`config.mk`:
```
export PLATFORM = asap7
export DESIGN_NAME = cmd_snd_flat
export DESIGN_NICKNAME = d
export VERILOG_FILES = /design/src/rtl/cmd_snd_pkg.sv /design/src/rtl/cmd_snd_if.sv /design/src/rtl/cmd_snd_uart_tx8.sv /design/src/rtl/cmd_snd.sv /design/src/flat_wrapper.sv
export SDC_FILE = /design/constraint.sdc
export NUM_CORES = 1
export LEC_CHECK = 0
export ABC_AREA = 1
export BUFFER_PORTS_ARGS = -buffer_cell BUFx2_ASAP7_75t_R
export CAP_MARGIN = 15
export CORE_ASPECT_RATIO = 1.2
export CORE_MARGIN = 2
export CORE_UTILIZATION = 44
export CORNER = WC
export CTS_CLUSTER_DIAMETER = 50
export CTS_CLUSTER_SIZE = 10
export DETAILED_ROUTE_END_ITERATION = 8
export PLACE_DENSITY = 0.67
export SLEW_MARGIN = 20
export SYNTH_ARGS = -nofsm -noshare
export SYNTH_HDL_FRONTEND = slang
export SYNTH_SLANG_ARGS = --single-unit
```
`constraint.sdc`:
```
# times in ps, capacitances in fF
create_clock -name clk -period 1229 [get_ports clk]
set_input_delay 61.45 -clock clk [delete_from_list [all_inputs] [get_ports clk]]
set_output_delay 61.45 -clock clk [all_outputs]
set_load 1 [all_outputs]
```
`src/rtl/cmd_snd_pkg.sv`:
```
// rtl/cmd_snd_pkg.sv - shared types and constants for the 24-bit command sender
// Optional feature macro: CMD_SND_CHKSUM_EN (adds the CHK state and checksum helper).
package cmd_snd_pkg;

    localparam int FRAME_BITS   = 10;    // start + 8 data + stop
    localparam int BAUD_DIV_DEF = 2604;  // 50 MHz / 19200 baud

`ifdef CMD_SND_CHKSUM_EN
    typedef enum logic [2:0] {IDLE, HIGH, MID, LOW, CHK} state_t;

    // Inverted modulo-256 sum of the three command bytes.
    function automatic logic [7:0] chk8(input logic [23:0] w);
        logic [7:0] s;
        s = w[23:16] + w[15:8] + w[7:0];
        return ~s;
    endfunction
`else
    typedef enum logic [1:0] {IDLE, HIGH, MID, LOW} state_t;
`endif

endpackage

```
`src/rtl/cmd_snd_if.sv`:
```
// rtl/cmd_snd_if.sv - host/serial-side signal bundle of the command sender
// Signals: snd_cmd (send request), cmd[23:0] (word), TX (serial line, idle high),
//          tx_busy (word in flight), resp_sent (one-cycle done pulse).
// Modports: master = host side, slave = cmd_snd.
interface cmd_snd_if;
    logic        snd_cmd;
    logic [23:0] cmd;
    logic        TX;
    logic        tx_busy;
    logic        resp_sent;

    modport master (output snd_cmd, output cmd,
                    input  TX, input tx_busy, input resp_sent);
    modport slave  (input  snd_cmd, input cmd,
                    output TX, output tx_busy, output resp_sent);
endinterface

```
`src/rtl/cmd_snd_uart_tx8.sv`:
```
// rtl/cmd_snd_uart_tx8.sv - 8N1 byte serializer with baud and bit counters
// Ports: clk, rst_n (async active-low), trmt (load and start a byte), tx_data[7:0],
//        TX (registered serial out, idle high), tx_done (high in the last cycle of the stop bit).
module uart_tx8
    import cmd_snd_pkg::*;
#(
    parameter int BAUD_DIV = BAUD_DIV_DEF
) (
    input  logic       clk,
    input  logic       rst_n,
    input  logic       trmt,
    input  logic [7:0] tx_data,
    output logic       TX,
    output logic       tx_done
);

    localparam int BW = (BAUD_DIV > 1) ? $clog2(BAUD_DIV) : 1;

    logic [BW-1:0] r_baud;
    logic [3:0]    r_bit;
    logic [8:0]    r_shift;
    logic          r_busy;
    logic          w_wrap;
    logic [3:0]    w_bit_nxt;

    assign w_wrap    = r_busy && (r_baud == BW'(BAUD_DIV - 1));
    assign w_bit_nxt = r_bit + 4'd1;
    // Byte done when the wrap would take the bit count to 10; a trmt in the
    // same cycle starts the next start bit with no idle gap.
    assign tx_done   = w_wrap && (w_bit_nxt == 4'(FRAME_BITS));
    assign TX        = r_shift[0];

    always_ff @(posedge clk or negedge rst_n) begin
        if (!rst_n) begin
            r_baud  <= '0;
            r_bit   <= '0;
            r_shift <= '1;
            r_busy  <= 1'b0;
        end else if (trmt) begin
            r_baud  <= '0;
            r_bit   <= '0;
            r_shift <= {tx_data, 1'b0};
            r_busy  <= 1'b1;
        end else if (w_wrap) begin
            r_baud  <= '0;
            // Shifting in ones produces the stop bit and then the idle level.
            r_shift <= {1'b1, r_shift[8:1]};
            if (tx_done) begin
                r_bit  <= '0;
                r_busy <= 1'b0;
            end else begin
                r_bit  <= w_bit_nxt;
            end
        end else if (r_busy) begin
            r_baud <= r_baud + 1'b1;
        end
    end

endmodule

```
`src/rtl/cmd_snd.sv`:
```
// rtl/cmd_snd.sv - sends a 24-bit word as three back-to-back UART bytes, high byte first
// Ports: clk, rst_n (async active-low), bus (cmd_snd_if.slave: snd_cmd, cmd, TX, tx_busy, resp_sent).
// Optional feature macro: CMD_SND_CHKSUM_EN appends an inverted-sum checksum byte.
module cmd_snd
    import cmd_snd_pkg::*;
#(
    parameter int BAUD_DIV = BAUD_DIV_DEF
) (
    input  logic       clk,
    input  logic       rst_n,
    cmd_snd_if.slave   bus
);

    state_t      r_state;
    state_t      w_next;
    logic [23:0] r_cmd;
    logic        r_resp;
    logic        w_trmt;
    logic [7:0]  w_tx_data;
    logic        w_resp_set;
    logic        w_done;

    uart_tx8 #(.BAUD_DIV(BAUD_DIV)) u_tx (
        .clk     (clk),
        .rst_n   (rst_n),
        .trmt    (w_trmt),
        .tx_data (w_tx_data),
        .TX      (bus.TX),
        .tx_done (w_done)
    );

    assign bus.tx_busy   = (r_state != IDLE);
    assign bus.resp_sent = r_resp;

    always_comb begin
        w_next     = r_state;
        w_trmt     = 1'b0;
        w_tx_data  = 8'h00;
        w_resp_set = 1'b0;
        case (r_state)
            IDLE: begin
                // The first byte comes straight from the input so the start
                // bit is driven on the accept edge itself.
                if (bus.snd_cmd) begin
                    w_trmt    = 1'b1;
                    w_tx_data = bus.cmd[23:16];
                    w_next    = HIGH;
                end
            end
            HIGH: begin
                if (w_done) begin
                    w_trmt    = 1'b1;
                    w_tx_data = r_cmd[15:8];
                    w_next    = MID;
                end
            end
            MID: begin
                if (w_done) begin
                    w_trmt    = 1'b1;
                    w_tx_data = r_cmd[7:0];
                    w_next    = LOW;
                end
            end
            LOW: begin
                if (w_done) begin
`ifdef CMD_SND_CHKSUM_EN
                    w_trmt    = 1'b1;
                    w_tx_data = chk8(r_cmd);
                    w_next    = CHK;
`else
                    w_resp_set = 1'b1;
                    w_next     = IDLE;
`endif
                end
            end
`ifdef CMD_SND_CHKSUM_EN
            CHK: begin
                if (w_done) begin
                    w_resp_set = 1'b1;
                    w_next     = IDLE;
                end
            end
`endif
            default: w_next = IDLE;
        endcase
    end

    always_ff @(posedge clk or negedge rst_n) begin
        if (!rst_n) begin
            r_state <= IDLE;
            r_cmd   <= '0;
            r_resp  <= 1'b0;
        end else begin
            r_state <= w_next;
            r_resp  <= w_resp_set;
            if (r_state == IDLE && bus.snd_cmd) begin
                r_cmd <= bus.cmd;
            end
        end
    end

endmodule

```
`src/flat_wrapper.sv`:
```
// flat-port wrapper written by rule: the top's interface ports become plain ports
module cmd_snd_flat import cmd_snd_pkg::*;
#(
    parameter int BAUD_DIV = BAUD_DIV_DEF
)
  (clk, rst_n, bus_snd_cmd, bus_cmd, bus_TX, bus_tx_busy, bus_resp_sent);
  cmd_snd_if bus_i ();
  input  logic clk;
  input  logic rst_n;
  input wire logic [$bits(bus_i.snd_cmd)-1:0] bus_snd_cmd;
  input wire logic [$bits(bus_i.cmd)-1:0] bus_cmd;
  output wire logic [$bits(bus_i.TX)-1:0] bus_TX;
  output wire logic [$bits(bus_i.tx_busy)-1:0] bus_tx_busy;
  output wire logic [$bits(bus_i.resp_sent)-1:0] bus_resp_sent;
  assign bus_i.snd_cmd = bus_snd_cmd;
  assign bus_i.cmd = bus_cmd;
  assign bus_TX = bus_i.TX;
  assign bus_tx_busy = bus_i.tx_busy;
  assign bus_resp_sent = bus_i.resp_sent;
  cmd_snd #(.BAUD_DIV(BAUD_DIV)) u_core (.clk(clk), .rst_n(rst_n), .bus(bus_i));
endmodule
```
==> results.cfg, run 1 <==
[drt]
viasPerCell = 5.671
m3_wirelength_um = 370
vias = 2552
wirelength_um = 692
drtPass1Iterations = 2
routedWlPerCell_um = 1.538
drtIter0Drc = 22
drcViolationCount = 0
dr_wl_m4_um = 57
ant_nets = 0
routedLengthm2_um = 250

[clock_network]
htree_num_levels = 2
clockBufferDepth = 2
cts_root_buffer = BUFx2
cts_setup_buffers = 0
cts_tree = done
cts_buffers = 5
cts.sinks = 45
clkTransAtPathRegs_ps = 63
clk_latency_ps = 83

[setup_path]
crit_path_max_incr_delay_ps = 137
path_cells = AND3x1 -> INVx2 -> OAI21x1 -> AOI21x1 -> INVx1 -> NAND2x1 -> NAND2x1
worstSetupPathType = reg -> reg
path_max_fanout = 15
cp_num_buf_inv = 2
cp_slowest_cell = DFFASRHQNx1
crit_path_start_kind = register
cp-end-kind = register
critPathMostFrequentCell = NAND2x1
cp_top_family = simple AND/OR/NAND/NOR gates
required_ps = 1283
crit_arrival_ps = 610

[layout]
final_cell_mix = 60 x BUFx2, 45 x DFFASRHQNx1, 45 x TIEHIx1, 44 x NOR2x1, 28 x NAND2x1
nets = 400
nFillCells = 487
fin_area_um2 = 48.01
multi_input_area_um2 = 20.27
final_common_cell = BUFx2
diodes = 0
seq_area_um2 = 17.06
syn2layout_area_growth_pct = 17.61
drive_above_1_share = 0.2754

[pwr]
ir_drop_v = 0.0006529
p_per_area_mw_per_mm2 = 2763
pwr-share-seq = 0.441
p_int_w = 0.00007734
clkPwrFrac = 0.129
p_switching_w = 0.00005488
switching_share = 0.4137
pwr-share-comb = 0.431
power_w = 0.0001327
p_leak_nw = 437.7

[synth]
ys_seq_area_frac = 0.4179
syn_avg_cell_area_um2 = 0.1468
synthFlopType = DFFASRHQNx1
ys_types = 33
synth_cells = 278
ys_ff_latch = 45
synth_area_um2 = 40.82
yosysWarnings = 1
async_reset_ff_frac = 1.000

[die]
die_area_um2 = 186.2
core_area_um2 = 89.20
num_rows = 38
io_pins = 30
start_util = 0.4577
die_height_um = 14.55
die_x_um = 12.79

[sta]
setup_violations = 0
period_minus_slack_ps = 556.1
hold_viol = 0
rsz0062_at_grt = false
fin_worst_skew_ps = 7.863
max_slew_margin = 0.3664
fin_crit_sh = 0.4525
holdWs_ps = 13.28
tightest_slew_ps = 202.8
max_freq_mhz = 1798
maxSlewViolCount = 0
fin_tns_setup_ps = 0

[place]
place_congestion = 0.5585
place_area_um2 = 45.65
numPortBuffers = 29
dp_hpwl_um = 529.5

[grt]
grt_max_degree = 26
gr-total-overflow = 0
grt_pass1_vias = 2510
track_usage = 0.04853
grt_pass1_wl_mm = 1.178

[flow_run]
maxCapViolations = 0

[outcome]
status = finished, final reports clean

[worst_hold_path]
hp-class = in -> async
==> worst paths after layout <==
kind / from / end / slack (ps) / cells past startpoint
worst max-delay path: u_core.r_state[0]$_DFFE_PN0P_ / u_core.u_tx.r_baud[5]$_DFFE_PN0P_ / 673 / 7
worst min-delay path: rst_n / u_core.r_cmd[3]$_DFFE_PN0P_ / 13 / 2
worst max register to register: u_core.r_state[0]$_DFFE_PN0P_ / u_core.u_tx.r_baud[5]$_DFFE_PN0P_ / 673 / 7
worst min register to register: u_core.u_tx.r_shift[8]$_DFFE_PN1P_ / u_core.u_tx.r_shift[7]$_DFFE_PN1P_ / 100 / 3
max in group asynchronous: rst_n / u_core.u_tx.r_shift[1]$_DFFE_PN1P_ / 999 / 3
min in group clk: bus_cmd[13] / u_core.r_cmd[13]$_DFFE_PN0P_ / 21 / 3
==> cell type report <==
cell class | count | area share
tie | 45 | 0.04100
tap | 76 | 0.04616
sequential | 45 | 0.3553
multi-input combinational | 186 | 0.4221
inverter | 36 | 0.03917
clock buffer | 7 | 0.01275
clock inverter | 1 | 0.001518
timing repair buffer | 54 | 0.08199
==> flip-flops by register name, summed over array words and instances (netlist names) <==
name	cells
u_core.r_cmd	16
u_core.u_tx.r_shift	9
u_core.u_tx.r_busy	1
u_core.bus.resp_sent	1
u_core.u_tx.r_bit	4
u_core.u_tx.r_baud	12
u_core.r_state	2
==> routing by layer <==
metal / GRT usage / vias up / share of wire
M1: - / 1033 / -
M2: 0.09401 / 1406 / 0.36
M3: 0.1061 / 98 / 0.53
M4: 0.02319 / 15 / 0.082
M5: 0.01172 / 0 / 0.019
M6: 0 / 0 / 0
M7: 0 / - / 0
==> kinds of logic (layout without fill, tap and decap cells) <==
family,after synthesis,in the layout,synth area share
AO/OA/AOI/OAI,66,66,0.1854
XOR/XNOR,10,10,0.03929
buffers and inverters,46,98,0.08464
flip-flops,45,45,0.4179
other,1,45,0.001071
AND/OR/NAND/NOR,110,110,0.2718
==> power groups by stage <==
| stage | Combinational, W | Clock (W) | Sequential (W) |
|---|---|---|---|
| 3_3_place_gp | 0.0000560 | 0 | 0.0000593 |
| 3_5_place_dp | 0.0000564 | 0 | 0.0000595 |
| 6_report | 0.0000571 | 0.0000171 | 0.0000585 |
| 5_1_grt | 0.0000609 | 0.0000187 | 0.0000594 |
| 2_1_floorplan | 0.0000593 | 0 | 0.0000554 |
| 4_1_cts | 0.0000576 | 0.0000175 | 0.0000586 |
==> synthesized netlist by cell type (2+ instances only) <==
master | instances | area (um^2)
AND2x2 | 9 | 0.7873
AND3x1 | 11 | 0.9623
AO21x1 | 23 | 2.012
AOI21x1 | 10 | 1.166
AOI22x1 | 6 | 0.8748
BUFx12f | 3 | 0.7873
BUFx2 | 2 | 0.1458
BUFx6f | 3 | 0.4374
DFFASRHQNx1 | 45 | 17.06
INVx1 | 26 | 1.137
INVx2 | 5 | 0.2916
INVx3 | 3 | 0.2187
NAND2x1 | 28 | 2.449
NAND2x2 | 4 | 0.5832
NAND3x1 | 4 | 0.6415
NAND3x2 | 2 | 0.5832
NOR2x1 | 44 | 3.849
NOR2x2 | 2 | 0.2916
NOR3x1 | 3 | 0.4811
OAI21x1 | 16 | 1.866
OAI22x1 | 8 | 1.166
OR3x1 | 2 | 0.1750
XNOR2x2 | 3 | 0.4811
XOR2x2 | 7 | 1.123
==> what timing repair did <==
action / CTS / global route
resized for setup: 0 / 0
hold endpoints to repair: 37 / 0
hold buffers: 23 / 0
==> stage by stage <==
step	util	cells	setup WS, ps
2_1_floorplan	-	322	798.5
3_3_place_gp	0.5118	419	687.0
3_5_place_dp	0.5118	419	679.3
4_1_cts	0.5382	450	669.9
5_1_grt	0.5382	450	646.4
6_report	0.5382	450	672.9
(Power assumes the default switching activity.)
==> run 2, diff against run 1 <==
--- a/config.mk
+++ b/config.mk
@@ -15,7 +15,7 @@
 export CTS_CLUSTER_DIAMETER = 50
 export CTS_CLUSTER_SIZE = 10
 export DETAILED_ROUTE_END_ITERATION = 8
-export PLACE_DENSITY = 0.67
+export PLACE_DENSITY = 0.69
 export SLEW_MARGIN = 20
 export SYNTH_ARGS = -nofsm -noshare
 export SYNTH_HDL_FRONTEND = slang
==> constraint.sdc (replaced) <==
# times in ps, capacitances in fF
create_clock -name clk -period 502 [get_ports clk]
set_input_delay 25.1 -clock clk [delete_from_list [all_inputs] [get_ports clk]]
set_output_delay 25.1 -clock clk [all_outputs]
set_load 1 [all_outputs]
==> results.cfg, run 2 (synthesis results as in run 1) <==
[setup_path]
crit_arrival_ps = 533
crit_path_start = u_core.u_tx.r_baud[0]$_DFFE_PN0P_
reg2regPathDepth = 8
r2r-end = u_core.u_tx.r_shift[7]$_DFFE_PN1P_
cp-end-kind = register
required_ps = 559
rrSetupSlack_ps = 27
crit_path_start_kind = register
path_max_fanout = 18
r2r_start = u_core.u_tx.r_baud[0]$_DFFE_PN0P_
worstSetupPathType = reg -> reg

[outcome]
status = finished, final reports clean

[flow_run]
maxCapViolations = 0

[sta]
period_minus_slack_ps = 475.4
max_slew_margin = 0.4102
rsz0062_at_grt = false
maxSlewViolCount = 0
fin_tns_setup_ps = 0
max_freq_mhz = 2104
hold_viol = 0
fin_worst_skew_ps = 8.906
setup_violations = 0
tightest_slew_ps = 188.7
setup_ws_ps = 26.60
fin_crit_sh = 0.9470
holdWs_ps = 10.66

[layout]
largest_register = u_core.r_cmd
final_common_cell = BUFx2
reg_top3 = u_core.r_cmd (16), u_core.u_tx.r_baud (12), u_core.u_tx.r_shift (9)
diodes = 0
syn2layout_area_growth_pct = 23.93
largest_reg_flops = 16
nets = 432
drive_above_1_share = 0.3325
fin_area_um2 = 50.59
final_cell_mix = 90 x BUFx2, 45 x DFFASRHQNx1, 45 x TIEHIx1, 44 x NOR2x1, 28 x NAND2x1

[pwr]
clkPwrFrac = 0.144
power_w = 0.0003394
ir_drop_v = 0.001993
p_int_w = 0.0002018
pwr-share-seq = 0.412
switching_share = 0.4041
p_leak_nw = 478.0
pwr-share-comb = 0.444
p_switching_w = 0.0001372
p_per_area_mw_per_mm2 = 6709

[drt]
drcViolationCount = 0
ant_nets = 0
drtPass1Iterations = 2
viasPerCell = 5.649
vias = 2723
drtIter0Drc = 81
routedWlPerCell_um = 1.521
wirelength_um = 733

[clock_network]
clkTransAtPathRegs_ps = 63
cts_tree = done
clockBufferDepth = 2
cts_buffers = 5
cts_root_buffer = BUFx2
clk_latency_ps = 85
cts.sinks = 45
htree_num_levels = 2

[grt]
grt_max_degree = 39
gr-total-overflow = 0
track_usage = 0.05030
grt_pass1_wl_mm = 1.238
grt_pass1_vias = 2638

[worst_hold_path]
worstHoldPathCells = 4
holdPathEnd = u_core.r_cmd[3]$_DFFE_PN0P_
hp-class = in -> reg
hp-start = bus_cmd[3]

[die]
die_x_um = 12.79
start_util = 0.4577
die_height_um = 14.55
io_pins = 30
die_area_um2 = 186.2
num_rows = 38
core_area_um2 = 89.20

[place]
place_ws_ps = 33.55
dp_hpwl_um = 540.9
place_congestion = 0.5535
place_area_um2 = 46.25
numPortBuffers = 29
[run 2: metrics by stage]
step                std cells  utilization
floorplan                 322            -
global placement          426       0.5185
detailed placement        426       0.5185
CTS                       482       0.5672
global route              482       0.5672
finish                    482       0.5672
[run 2: cell type report]
cell class	count	area, um^2
clock buffers	8	0.8456
tie cells	45	1.968
repair buffers	86	6.357
fillers	495	38.61
well taps	76	2.216
multi-input cells	186	20.27
inverters	36	1.881
flip-flops and latches	45	17.06
[run 2: worst max path at each step]
stage          depth (start not counted)  slack, ps                                 end
3_5_place_dp                           8         34  u_core.u_tx.r_shift[7]$_DFFE_PN1P_
3_3_place_gp                           8         39  u_core.u_tx.r_shift[5]$_DFFE_PN1P_
4_1_cts                                8         21  u_core.u_tx.r_shift[1]$_DFFE_PN1P_
6_report                               8         27  u_core.u_tx.r_shift[7]$_DFFE_PN1P_
2_1_floorplan                          9         72  u_core.u_tx.r_shift[3]$_DFFE_PN1P_
5_1_grt                                8          1  u_core.u_tx.r_shift[2]$_DFFE_PN1P_
[run 2: critical path: stages (launching register included)]
cell and delay, ps:
DFFASRHQNx1 146, INVx4 24, NAND2x2 31, NOR3x2 28
NAND3x2 31, OAI21x1 36, NAND2x2 84, OAI21x1 40
AOI21x1 22
[run 2: timing repair]
item                                   CTS  global route
hold buffers                            48             0
setup buffers                            0             0
endpoints found under the hold margin   42             0
resized for setup                        0             0
[run 2: routing by layer]
layer / vias to the layer above / routed length (um) / global-route usage
M1: 1097 / - / -
M2: 1508 / 263 / 0.09967
M3: 99 / 381 / 0.1062
M4: 19 / 66 / 0.02319
M5: 0 / 21 / 0.01540
M6: 0 / 0 / 0
M7: - / 0 / 0
[run 2: power groups by stage]
stage	logic [W]	registers [W]	clock network (W)
6_report	0.000151	0.000140	0.0000489
3_5_place_dp	0.000146	0.000142	0
4_1_cts	0.000152	0.000140	0.0000495
2_1_floorplan	0.000145	0.000135	0
5_1_grt	0.000159	0.000142	0.0000523
3_3_place_gp	0.000145	0.000142	0
==> run 3, diff against run 2 <==
--- a/config.mk
+++ b/config.mk
@@ -15,7 +15,7 @@
 export CTS_CLUSTER_DIAMETER = 50
 export CTS_CLUSTER_SIZE = 10
 export DETAILED_ROUTE_END_ITERATION = 8
-export PLACE_DENSITY = 0.69
+export PLACE_DENSITY = 0.67
 export SLEW_MARGIN = 20
 export SYNTH_ARGS = -nofsm -noshare
 export SYNTH_HDL_FRONTEND = slang
==> constraint.sdc (replaced) <==
# times in ps, capacitances in fF
create_clock -name clk -period 545 [get_ports clk]
set_input_delay 27.25 -clock clk [delete_from_list [all_inputs] [get_ports clk]]
set_output_delay 27.25 -clock clk [all_outputs]
set_load 1 [all_outputs]
==> results.cfg, run 3 (synthesis results as in run 1) <==
[setup_path]
required_ps = 603
crit_arrival_ps = 546
worstSetupPathType = reg -> reg
path_max_fanout = 18
crit_path_start_kind = register
cp-end-kind = register

[clock_network]
cts_hold_buf = 49
cts.sinks = 45
clk_latency_ps = 85
htree_num_levels = 2
cts_setup_buffers = 0
clockBufferDepth = 2
cts_resized = 0
cts_buffers = 5
cts_tree = done
cts_root_buffer = BUFx2
clkTransAtPathRegs_ps = 67

[layout]
final_cell_mix = 86 x BUFx2, 45 x DFFASRHQNx1, 45 x TIEHIx1, 44 x NOR2x1, 28 x NAND2x1
drive_above_1_share = 0.3275
reg_top3 = u_core.r_cmd (16), u_core.u_tx.r_baud (12), u_core.u_tx.r_shift (9)
seq_area_um2 = 17.06
nFillCells = 509
syn2layout_area_growth_pct = 23.36
multi_input_area_um2 = 20.27
largest_reg_flops = 16
nets = 429
diodes = 0
largest_register = u_core.r_cmd
final_common_cell = BUFx2
finalNonFillerCells = 479

[die]
die_height_um = 14.55
start_util = 0.4577
core_area_um2 = 89.20
io_pins = 30
die_area_um2 = 186.2
num_rows = 38
die_x_um = 12.79

[sta]
maxSlewViolCount = 0
setup_ws_ps = 57.19
max_slew_margin = 0.4164
fin_worst_skew_ps = 9.305
rsz0062_at_grt = false
fin_crit_sh = 0.8951
hold_viol = 0
max_freq_mhz = 2050
holdWs_ps = 10.59
tightest_slew_ps = 186.7
period_minus_slack_ps = 487.8
fin_tns_setup_ps = 0
setup_violations = 0

[drt]
drtIter0Drc = 71
drtPass1Iterations = 4
dr_wl_m4_um = 56
drcViolationCount = 0
wirelength_um = 755
viasPerCell = 5.580
m3_wirelength_um = 397
vias = 2673
ant_nets = 0
routedLengthm2_um = 283
routedWlPerCell_um = 1.576

[grt]
grt_max_degree = 39
grt_pass1_vias = 2689
grt_pass1_wl_mm = 1.273
gr-total-overflow = 0
track_usage = 0.05149

[place]
numPortBuffers = 29
place_congestion = 0.5782
dp_hpwl_um = 548.8
dp_cells = 422
place_ws_ps = 63.08

[pwr]
ir_drop_v = 0.001566
p_leak_nw = 472.2
p_per_area_mw_per_mm2 = 6188

[worst_hold_path]
hp-class = in -> reg

[outcome]
status = finished, final reports clean

[flow_run]
maxCapViolations = 0
run 3: cell count changes in the layout (fill, tap and decap cells not counted):
cell    change
BUFx6f      -1
INVx4       +1
BUFx2       -4
BUFx5       +1
run 3: power breakdown:
group,internal (W),switching [W],leakage [nW]
Sequential,0.000104,0.0000259,97.6
Clock,0.0000203,0.0000256,14.6
Combinational,0.0000593,0.0000759,360
run 3: path summary, 6_finish.rpt:
kind / start / endpoint / slack, ps / cells after the start
setup / recovery: u_core.u_tx.r_baud[2]$_DFFE_PN0P_ / u_core.u_tx.r_shift[3]$_DFFE_PN1P_ / 57 / 8
hold / removal: bus_cmd[16] / u_core.u_tx.r_shift[1]$_DFFE_PN1P_ / 11 / 5
setup reg to reg: u_core.u_tx.r_baud[2]$_DFFE_PN0P_ / u_core.u_tx.r_shift[3]$_DFFE_PN1P_ / 57 / 8
hold reg to reg: u_core.u_tx.r_shift[8]$_DFFE_PN1P_ / u_core.u_tx.r_shift[7]$_DFFE_PN1P_ / 98 / 3
max in group asynchronous: rst_n / u_core.r_cmd[8]$_DFFE_PN0P_ / 447 / 5
min in group asynchronous: rst_n / u_core.u_tx.r_shift[7]$_DFFE_PN1P_ / 21 / 5
run 3: metrics by stage:
step                        util  total power (W)  instance area (um^2)
after floorplan                -        0.0002582                 42.75
after detailed placement  0.5149        0.0002633                 45.93
after global routing      0.5646        0.0003241                 50.36
after CTS                 0.5646        0.0003127                 50.36
final                     0.5646        0.0003116                 50.36
after global placement    0.5149        0.0002617                 45.93
run 3: worst max-delay path, cell delays in order (launching register included):
cell and delay [ps]:
DFFASRHQNx1 143, AND2x2 58, NAND2x2 20, NOR2x2 23, NAND3x2 24, OAI21x1 37, NAND2x2 88, OAI21x1 43
AOI21x1 23
run 3: layout make-up:
| class | count | share of cell area |
|---|---|---|
| clock buffer | 7 | 0.01534 |
| clock inverter | 1 | 0.001737 |
| multi-input combinational | 186 | 0.4024 |
| timing repair buffer | 83 | 0.1213 |
| tie | 45 | 0.03909 |
| tap | 76 | 0.04401 |
| sequential | 45 | 0.3387 |
| inverter | 36 | 0.03735 |
run 3: per-layer routing:
metal / vias up / track usage / share of wire
M5: 0 / 0.01367 / 0.024
M7: - / 0 / 0
M1: 1091 / - / -
M4: 14 / 0.02021 / 0.074
M2: 1474 / 0.1046 / 0.37
M3: 94 / 0.1108 / 0.53
M6: 0 / 0 / 0
